[config.mk]
export PLATFORM = ihp-sg13g2
export DESIGN_NAME = display_arbiter
export DESIGN_NICKNAME = d
export VERILOG_FILES = /design/src/rtl/display_arbiter.sv
export SDC_FILE = /design/constraint.sdc
export NUM_CORES = 1
export LEC_CHECK = 0
export ABC_AREA = 1
export BUFFER_PORTS_ARGS = -buffer_cell sg13g2_buf_4
export CORE_MARGIN = 25
export CORE_UTILIZATION = 50
export CTS_BUF_LIST = sg13g2_buf_16
export DETAILED_ROUTE_END_ITERATION = 8
export PLACE_DENSITY_LB_ADDON = 0.1
export SLEW_MARGIN = 20
export SYNTH_ARGS = -nofsm -noshare
export SYNTH_HDL_FRONTEND = slang
export SYNTH_SLANG_ARGS = --single-unit
[constraint.sdc]
create_clock -name clk -period 4 [get_ports clk]
set_input_delay 0.2 -clock clk [delete_from_list [all_inputs] [get_ports clk]]
set_output_delay 0.2 -clock clk [all_outputs]
set_load 0.02 [all_outputs]
[src/rtl/display_arbiter.sv]
// Two-requester front end for the 4-digit seven-segment display: port A preempts
// port B for HOLD_CYCLES cycles after its last write, B is shadowed and reappears afterwards.
module display_arbiter #(
  parameter logic [15:0] HOLD_CYCLES = 16'd50000,
  parameter int          HOLD_W      = 16,
  parameter bit          BLANK_LZ    = 1'b1
) (
  input  logic        clk,
  input  logic        reset,
  input  logic        a_valid,
  input  logic [15:0] a_data,
  output logic        a_ready,
  input  logic        b_valid,
  input  logic [15:0] b_data,
  output logic        b_ready,
  output logic        a_active,
  output logic [6:0]  digit_3,
  output logic [6:0]  digit_2,
  output logic [6:0]  digit_1,
  output logic [6:0]  digit_0
);

  typedef enum logic {SHOW_B = 1'b0, SHOW_A = 1'b1} state_t;

  localparam logic [HOLD_W-1:0] HOLD_LOAD = HOLD_W'(HOLD_CYCLES - 16'd1);
  localparam logic [6:0] BLANK_RESET = BLANK_LZ ? 7'h00 : 7'h3F;

  state_t             state_q, state_d;
  logic [HOLD_W-1:0]  timer_q, timer_d;
  logic [15:0]        a_reg, a_reg_d, b_reg, b_reg_d;
  logic [15:0]        shown;
  logic               a_acc, b_acc;
  logic               blank_3, blank_2, blank_1;

  assign a_ready = 1'b1;
  assign b_ready = 1'b1;
  assign a_acc   = a_valid && a_ready;
  assign b_acc   = b_valid && b_ready;

  function automatic logic [6:0] seg(input logic [3:0] nib);
    case (nib)
      4'h0: seg = 7'h3F;
      4'h1: seg = 7'h06;
      4'h2: seg = 7'h5B;
      4'h3: seg = 7'h4F;
      4'h4: seg = 7'h66;
      4'h5: seg = 7'h6D;
      4'h6: seg = 7'h7D;
      4'h7: seg = 7'h07;
      4'h8: seg = 7'h7F;
      4'h9: seg = 7'h6F;
      4'hA: seg = 7'h77;
      4'hB: seg = 7'h7C;
      4'hC: seg = 7'h39;
      4'hD: seg = 7'h5E;
      4'hE: seg = 7'h79;
      default: seg = 7'h71;
    endcase
  endfunction

  // A write always wins and restarts the hold; otherwise the hold counts down and
  // releases the display back to B on the cycle after it reaches zero.
  always_comb begin
    state_d = state_q;
    timer_d = timer_q;
    a_reg_d = a_reg;
    b_reg_d = b_reg;
    if (b_acc) b_reg_d = b_data;
    if (a_acc) begin
      a_reg_d = a_data;
      timer_d = HOLD_LOAD;
      state_d = SHOW_A;
    end else if (state_q == SHOW_A) begin
      if (timer_q == '0) state_d = SHOW_B;
      else               timer_d = timer_q - 1'b1;
    end
  end

  // Outputs are computed from next-state data so they land one edge after the accept.
  always_comb begin
    shown   = (state_d == SHOW_A) ? a_reg_d : b_reg_d;
    blank_3 = BLANK_LZ && (shown[15:12] == 4'h0);
    blank_2 = blank_3 && (shown[11:8] == 4'h0);
    blank_1 = blank_2 && (shown[7:4] == 4'h0);
  end

  always_ff @(posedge clk or posedge reset) begin
    if (reset) begin
      state_q  <= SHOW_B;
      timer_q  <= '0;
      a_reg    <= '0;
      b_reg    <= '0;
      a_active <= 1'b0;
      digit_3  <= BLANK_RESET;
      digit_2  <= BLANK_RESET;
      digit_1  <= BLANK_RESET;
      digit_0  <= 7'h3F;
    end else begin
      state_q  <= state_d;
      timer_q  <= timer_d;
      a_reg    <= a_reg_d;
      b_reg    <= b_reg_d;
      a_active <= (state_d == SHOW_A);
      digit_3  <= blank_3 ? 7'h00 : seg(shown[15:12]);
      digit_2  <= blank_2 ? 7'h00 : seg(shown[11:8]);
      digit_1  <= blank_1 ? 7'h00 : seg(shown[7:4]);
      digit_0  <= seg(shown[3:0]);
    end
  end

endmodule
==> flow_summary.json, run 1 <==
{
  "port-buffer-count": 64,
  "finalCritPeriodShare_pct": 52.9,
  "globalplace.congestion": 0.524,
  "grt_setup_unrepaired": "no",
  "ys_seq_area_share_pct": 51.1,
  "skew_ns": 0.0142,
  "tns_ns": 0,
  "clk_path_buf_depth": 2,
  "pwr_density_cell_nw_per_um2": 243,
  "synthDistinctLibCells": 24,
  "grt_pass1_wl_mm": 22.1,
  "crit_family": "simple AND/OR/NAND/NOR gates",
  "syn_area_per_cell_sq_um": 13.9,
  "start_util_pct": 52.1,
  "num_vias": 3435,
  "io_pins": 67,
  "peakVddDrop_uv": 2660,
  "violations": "fanout limit",
  "hpwlAfterDp_mm": 10.7,
  "holdBufCountCts": 0,
  "fmax_mhz": 473,
  "cp-start-kind": "register",
  "vias_per_cell": 5.49,
  "critPathBufInv": 5,
  "holdCritPathClass": "in2reg",
  "dr.pass1.iters": 4,
  "p_clk_share_pct": 38.9,
  "max_slew_margin_pct": 82.2,
  "intPower_mw": 1.82,
  "cts_tree": "built",
  "synth_cells": 529,
  "syn_to_final_growth_pct": 23.9,
  "grt_max_degree": 17,
  "drcViolationCount": 0,
  "numCtsBuffers": 17,
  "root_buffer": "buf_16",
  "crit_top_cell": "buf_1",
  "antenna_found_initial": 0,
  "yosys.area.top_type_share_pct": 51.1,
  "end_kind": "register",
  "slew_viol_final": 0,
  "first_iter_violations": 180,
  "crit_type": "reg2reg",
  "yosysWarningCount": 1,
  "clock_latency_ns": 0.22,
  "arrival_ns": 2.20,
  "cp_slowest_cell": "o21ai_1",
  "fp.dieH_um": 171,
  "cts_resized": 0,
  "pwr-share-seq_pct": 49.8,
  "overflow": 0,
  "antenna_cells": 0,
  "core_area_sq_um": 14200,
  "synth_area_leaders": "dfrbpq_1, nand2_1, nand2b_1, nor2_1, nand3_1",
  "critical_path_required_ns": 4.09,
  "status": "complete, but fails checks",
  "hold_viol": 0,
  "crit_path_max_incr_delay_ns": 0.27,
  "cp_cell_sequence": "nor4_2 > nand3_1 > nand2_2 > nand2_2 > buf_1 > buf_1 > buf_1 > buf_1 > o21ai_1 > inv_1 > nand2_1 > nand2b_1 > o21ai_1 > nor2_1",
  "pwr-share-comb_pct": 11.4,
  "swShare_pct": 18.1,
  "tightest_slew_ns": 0.447,
  "fillers": 741,
  "die_x_um": 171,
  "ys_ff_latch": 77,
  "die_area_sq_um": 29400,
  "drv_fanout": 1,
  "wire_per_inst_um": 21.5,
  "nets": 661,
  "drive_gt1_share_pct": 15.3,
  "row_count": 31,
  "p_switching_uw": 403,
  "min_period_ns": 2.11,
  "cts_max_level": 4,
  "gr-usage-all-layers_pct": 6.64,
  "cap_violations": 0,
  "drtAntennaViolNets": 0,
  "fin_area_sq_um": 9150,
  "routed_wirelength_mm": 13.4,
  "clk_pin_slew_ns": 0.02,
  "syn_area_sq_um": 7380,
  "dpl_cell_area_sq_um": 8360,
  "setup_viol": 0,
  "leakagePower_nw": 376,
  "nWellTaps": 0,
  "cts_setup_buffers": 0,
  "clock_sinks": 77,
  "first_global_vias": 3545,
  "yosys.area.top_type": "dfrbpq_1",
  "path_max_fanout": 8
}
==> tightest hold or removal path, stage by stage <==
cell	delay (ns)
buf_4	0.06
nand2b_1	0.08
nand2b_1	0.05
inv_1	0.03
==> layout by cell type, fill, tap and decap left out, types with 2 or more instances in the layout <==
cell	Yosys	layout
nand2b_1	68	68
buf_4	5	64
tiehi	1	2
nand3_1	41	41
nor2_1	70	70
buf_16	0	17
nand2_2	8	8
inv_1	65	68
nor2_2	4	4
buf_1	14	35
nor2b_1	2	2
o21ai_1	22	22
a21oi_1	33	33
dfrbpq_1	77	77
nand2_1	106	106
==> cell families after synthesis <==
logic type,Yosys count,share of synthesized area [%]
buffers and inverters,88,7.65
flip-flops,77,51.1
AO/OA/AOI/OAI,57,7.08
other,1,0.0984
XOR/XNOR,2,0.393
AND/OR/NAND/NOR,304,33.7
==> per-layer routing <==
layer | wire length [um] | vias to the layer above | GRT usage, %
Metal1 | - | 1877 | -
Metal2 | 7230 | 1471 | 17.4
Metal3 | 5820 | 87 | 9.93
Metal4 | 379 | 0 | 0
Metal5 | 0 | - | 0
==> power groups by stage <==
stage	Combinational (mW)	Clock (mW)	Sequential [mW]
4_1_cts	0.257	0.875	1.11
6_report	0.253	0.864	1.11
5_1_grt	0.286	0.905	1.11
3_3_place_gp	0.252	0	1.11
2_1_floorplan	0.131	0	1.13
3_5_place_dp	0.256	0	1.11
==> through the flow <==
step / instances / hold slack [ns] / util (%) / worst slack, ns / total power [mW]
floorplan: 530 / 0.279 / - / 2.25 / 1.26
detailed placement: 606 / 0.293 / 59.0 / 1.96 / 1.37
CTS: 626 / 0.225 / 64.5 / 1.93 / 2.24
global route: 626 / 0.210 / 64.5 / 1.64 / 2.30
global placement: 606 / 0.293 / 59.0 / 2.08 / 1.36
finish: 626 / 0.235 / 64.5 / 1.89 / 2.22
==> cells in the mapped netlist (all sizes together) <==
cell / n
inv: 65
xnor2: 1
nand2: 114
nand3: 41
nor2b: 3
xor2: 1
and2: 1
dfrbpq: 77
nor3: 2
o21ai: 22
nand2b: 68
nor2: 74
a21oi: 33
a21o: 1
a22oi: 1
buf: 23
nor4: 1
tiehi: 1
==> worst paths after layout <==
path	depth (start not counted)	endpoint	startpoint	slack, ns
max in group asynchronous	6	digit_2[3]	reset	2.85
setup / recovery	14	digit_0[1]	timer_q[5]	1.89
setup reg to reg	14	digit_0[1]	timer_q[5]	1.89
hold / removal	4	a_reg[10]	a_data[10]	0.24
hold reg to reg	2	timer_q[4]	timer_q[4]	0.30
min in group asynchronous	2	a_reg[3]	reset	0.28
==> final cells by class <==
| class | count | area [sq um] | area share [%] |
|---|---|---|---|
| tie | 2 | 14.5 | 0.159 |
| sequential | 77 | 3770 | 41.2 |
| clock buffer | 17 | 771 | 8.43 |
| inverter | 65 | 354 | 3.87 |
| clock inverter | 3 | 16.3 | 0.179 |
| multi-input combinational | 363 | 3040 | 33.2 |
| timing repair buffer | 99 | 1180 | 12.9 |
Power figures use the tool's default switching activity.
==> run 2, diff against run 1 <==
==> constraint.sdc (replaced) <==
create_clock -name clk -period 1.9 [get_ports clk]
set_input_delay 0.095 -clock clk [delete_from_list [all_inputs] [get_ports clk]]
set_output_delay 0.095 -clock clk [all_outputs]
set_load 0.02 [all_outputs]
==> flow_summary.json, run 2 (synthesized netlist as in run 1, its figures left out) <==
{
  "gr-usage-all-layers_pct": 6.48,
  "holdCritPathClass": "in2reg",
  "die_area_sq_um": 29400,
  "peakVddDrop_uv": 7040,
  "grt_pass1_wl_mm": 21.9,
  "end_kind": "register",
  "dr_wl_metal3_mm": 5.81,
  "layout_commonest_cell": "nand2_1",
  "timing.rr.end": "digit_0[0]",
  "vias_per_cell": 5.51,
  "cp-start-kind": "register",
  "clock_latency_ns": 0.21,
  "reg2regPathDepth": 13,
  "numCtsBuffers": 17,
  "first_global_vias": 3569,
  "clk_path_buf_depth": 2,
  "skew_ns": 0.00620,
  "leakagePower_nw": 378,
  "routed_wirelength_mm": 13.6,
  "violations": "fanout limit",
  "hold_viol": 0,
  "metal2Wirelength_mm": 7.40,
  "crit_path_max_incr_delay_ns": 0.21,
  "critical_path_required_ns": 1.98,
  "pwr_density_cell_nw_per_um2": 506,
  "setup_viol": 0,
  "whs_path_depth": 4,
  "root_buffer": "buf_16",
  "clock_sinks": 77,
  "globalplace.congestion": 0.520,
  "overflow": 0,
  "arrival_ns": 1.83,
  "slew_viol_final": 0,
  "tns_ns": 0,
  "dr.pass1.iters": 4,
  "cp_slowest_cell": "o21ai_1",
  "drcViolationCount": 0,
  "drv_fanout": 1,
  "status": "complete, but fails checks",
  "tightest_slew_ns": 0.244,
  "start_util_pct": 52.1,
  "hpwlAfterDp_mm": 10.7,
  "hold_end": "a_reg[7]",
  "min_period_ns": 1.75,
  "fp.dieH_um": 171,
  "fin_util_pct": 65.3,
  "drtAntennaViolNets": 0,
  "syn_to_final_growth_pct": 25.4,
  "first_iter_violations": 155,
  "crit_type": "reg2reg",
  "cts_max_level": 4,
  "wl_metal4_um": 432,
  "grt_max_degree": 17,
  "fmax_mhz": 572,
  "wire_per_inst_um": 21.4,
  "max_slew_margin_pct": 90.3,
  "core_area_sq_um": 14200,
  "die_x_um": 171,
  "cp_cell_sequence": "nor2_2 > nand3_1 > nor2_2 > nand3_1 > nand2_2 > nand2_2 > buf_2 > o21ai_1 > buf_1 > nand2_1 > a21oi_1 > nand2_1 > o21ai_1",
  "final_cell_mix": "nand2_1, dfrbpq_1, nor2_1",
  "num_vias": 3514,
  "row_count": 31,
  "cap_violations": 0,
  "nets": 673,
  "placedCellCount": 611,
  "final_cells": 638,
  "port-buffer-count": 64,
  "cts_tree": "built",
  "clk_pin_slew_ns": 0.02,
  "path_max_fanout": 8,
  "timing.rr.start": "timer_q[0]",
  "holdCritStartpoint": "a_data[7]",
  "r2r_slack_ns": 0.15,
  "nWellTaps": 0,
  "antenna_cells": 0,
  "drive_gt1_share_pct": 16.5,
  "finalCritPeriodShare_pct": 92.0,
  "io_pins": 67,
  "fillers": 701,
  "antenna_found_initial": 0
}
-- run 2: cell types whose count changed in the layout (fill, tap and decap cells not counted) --
cell,previous run,this run
nand2_2,8,9
buf_1,35,39
buf_4,64,65
buf_2,0,7
nand2_1,106,105
-- run 2: stage by stage --
stage	worst slack [ns]	power (mW)	hold slack (ns)	cell area (sq um)
after floorplan	0.259	2.66	0.263	7390
after global placement	0.228	2.87	0.290	8400
after detailed placement	0.119	2.88	0.297	8400
after CTS	0.122	4.71	0.123	9190
after global routing	-0.0280	4.85	0.130	9260
final	0.152	4.68	0.134	9260
-- run 2: how the worst max path moves through the flow --
stage,end,startpoint,depth (start not counted),slack [ns]
floorplan,a_reg[0],reset,1,0.26
global placement,digit_1[5],timer_q[2],13,0.23
detailed placement,digit_1[5],timer_q[2],13,0.12
CTS,digit_1[5],timer_q[2],13,0.12
global route,digit_0[3],timer_q[0],13,-0.03
finish,digit_0[0],timer_q[0],13,0.15
-- run 2: report_power, final --
part	switching, mW	internal (mW)
logic	0.303	0.240
clock network	0.517	1.29
registers	0.0259	2.30
total	0.846	3.84
-- run 2: area by class of cell --
| class | instances | area, sq um | area share [%] |
|---|---|---|---|
| Sequential cell | 77 | 3770 | 40.7 |
| Multi-Input combinational cell | 363 | 3040 | 32.8 |
| Timing Repair Buffer | 111 | 1290 | 13.9 |
| Clock buffer | 17 | 771 | 8.33 |
| Inverter | 65 | 354 | 3.82 |
| Clock inverter | 3 | 16.3 | 0.176 |
| Tie cell | 2 | 14.5 | 0.157 |
-- run 2: routing by layer --
metal / up-vias / share of wire (%) / track usage, %
Metal5: - / 0.029 / 0
Metal3: 75 / 43 / 9.78
Metal2: 1537 / 54 / 16.9
Metal4: 2 / 3.2 / 0.0310
Metal1: 1900 / - / -
-- run 2: worst max-delay path, delay by kind of cell, from the launching register on --
kind | cells | cell delay [ns]
compound gates | 3 | 0.38
buf+inv | 2 | 0.27
flops | 1 | 0.19
simple gates | 8 | 0.78
-- run 2: repair_timing --
item | 4_1_cts | 5_1_grt
resized for setup | 0 | 5
setup buffers | 0 | 7
hold buffers | 0 | 0
setup endpoints to repair | 0 | 12
==> run 3, diff against run 2 <==
==> constraint.sdc (replaced) <==
create_clock -name clk -period 2.13 [get_ports clk]
set_input_delay 0.1065 -clock clk [delete_from_list [all_inputs] [get_ports clk]]
set_output_delay 0.1065 -clock clk [all_outputs]
set_load 0.02 [all_outputs]
==> flow_summary.json, run 3 (synthesized netlist as in run 1, its figures left out) <==
{
  "status": "complete, but fails checks",
  "violations": "fanout limit",
  "fin_util_pct": 64.7,
  "setup_viol": 0,
  "hpwlAfterDp_mm": 10.3,
  "grt_max_degree": 17,
  "antenna_cells": 0,
  "cts_setup_buffers": 0,
  "final_cells": 628,
  "wire_per_inst_um": 21.0,
  "path_max_fanout": 8,
  "antenna_found_initial": 0,
  "start_util_pct": 52.1,
  "leakagePower_nw": 380,
  "clk_path_buf_depth": 2,
  "syn_to_final_growth_pct": 24.3,
  "drv_fanout": 1,
  "num_vias": 3424,
  "first_global_vias": 3486,
  "placedCellCount": 608,
  "clock_latency_ns": 0.21,
  "fp.dieH_um": 171,
  "tns_ns": 0,
  "root_buffer": "buf_16",
  "nWellTaps": 0,
  "peakVddDrop_uv": 10300,
  "crit_type": "reg2reg",
  "gr-usage-all-layers_pct": 6.44,
  "first_iter_violations": 172,
  "globalplace.congestion": 0.519,
  "row_count": 31,
  "numCtsBuffers": 17,
  "overflow": 0,
  "drive_gt1_share_pct": 16.1,
  "end_kind": "register",
  "cts_tree": "built",
  "clk_pin_slew_ns": 0.02,
  "holdCritPathClass": "in2reg",
  "nets": 663,
  "drtAntennaViolNets": 0,
  "clock_sinks": 77,
  "cts_resized": 0,
  "vias_per_cell": 5.45,
  "hold_viol": 0,
  "layout_commonest_cell": "nand2_1",
  "die_x_um": 171,
  "skew_ns": 0.00670,
  "arrival_ns": 1.84,
  "slew_viol_final": 0,
  "fin_ws_ns": 0.372,
  "fin_area_sq_um": 9180,
  "total_power_mw": 4.18,
  "dr.pass1.iters": 4,
  "core_area_sq_um": 14200,
  "grt_setup_unrepaired": "no",
  "routed_wirelength_mm": 13.2,
  "cts_max_level": 4,
  "max_slew_margin_pct": 86.1,
  "cap_violations": 0,
  "port-buffer-count": 64,
  "die_area_sq_um": 29400,
  "drcViolationCount": 0,
  "critical_path_required_ns": 2.22,
  "hold_slack_ns": 0.140,
  "pwr_density_cell_nw_per_um2": 456,
  "io_pins": 67,
  "finalCritPeriodShare_pct": 82.5,
  "cp-start-kind": "register",
  "min_period_ns": 1.76,
  "final_cell_mix": "nand2_1, dfrbpq_1, nor2_1",
  "grt_pass1_wl_mm": 21.6,
  "tightest_slew_ns": 0.348,
  "pre_cts_ws_ns": 0.382,
  "holdBufCountCts": 0,
  "dpl_cell_area_sq_um": 8390,
  "fmax_mhz": 569
}
run 3: cell count changes in the layout (fill, tap and decap cells not counted):
cell     delta
buf_1       -7
buf_2       -3
nand2_1     +1
nand2_2     -1
run 3: layout make-up:
class	instances	area, sq um
inverters	65	354
clock inverters	3	16.3
multi-input cells	363	3040
repair buffers	101	1210
tie cells	2	14.5
fillers	709	5000
clock buffers	17	771
flip-flops and latches	77	3770
run 3: critical path, stage by stage (launching register included):
cell and delay (ns):
dfrbpq_1 0.19, nor2_2 0.08, nand3_1 0.13, nor2_2 0.09
nand3_1 0.09, nand2_2 0.10, nand2_2 0.11, buf_2 0.15
buf_1 0.14, nand2_1 0.06, nand2_2 0.09, nor2_1 0.13
nor2_1 0.06, nor2_1 0.08, nand2_1 0.07, a21oi_1 0.07
run 3: metal layers:
| layer | vias to the layer above | part of all wire [%] | global-route usage [%] | routed length (um) |
|---|---|---|---|---|
| Metal5 | - | 0 | 0 | 0 |
| Metal4 | 0 | 2.0 | 0.0464 | 262 |
| Metal3 | 69 | 42 | 9.42 | 5570 |
| Metal2 | 1470 | 56 | 17.1 | 7330 |
| Metal1 | 1885 | - | - | - |
run 3: power by group:
group	switching, mW	total, mW	internal, mW
Combinational	0.263	0.474	0.210
Clock	0.475	1.63	1.15
Sequential	0.0236	2.08	2.05
run 3: worst paths after layout:
kind	from	endpoint	slack (ns)	depth (start not counted)
min in group asynchronous	reset	digit_0[6]	0.24	3
setup reg to reg	timer_q[2]	digit_1[1]	0.37	15
hold / removal	a_data[3]	a_reg[3]	0.14	4
hold reg to reg	timer_q[4]	timer_q[4]	0.31	2
max in group asynchronous	reset	timer_q[2]	1.26	5
setup / recovery	timer_q[2]	digit_1[1]	0.37	15
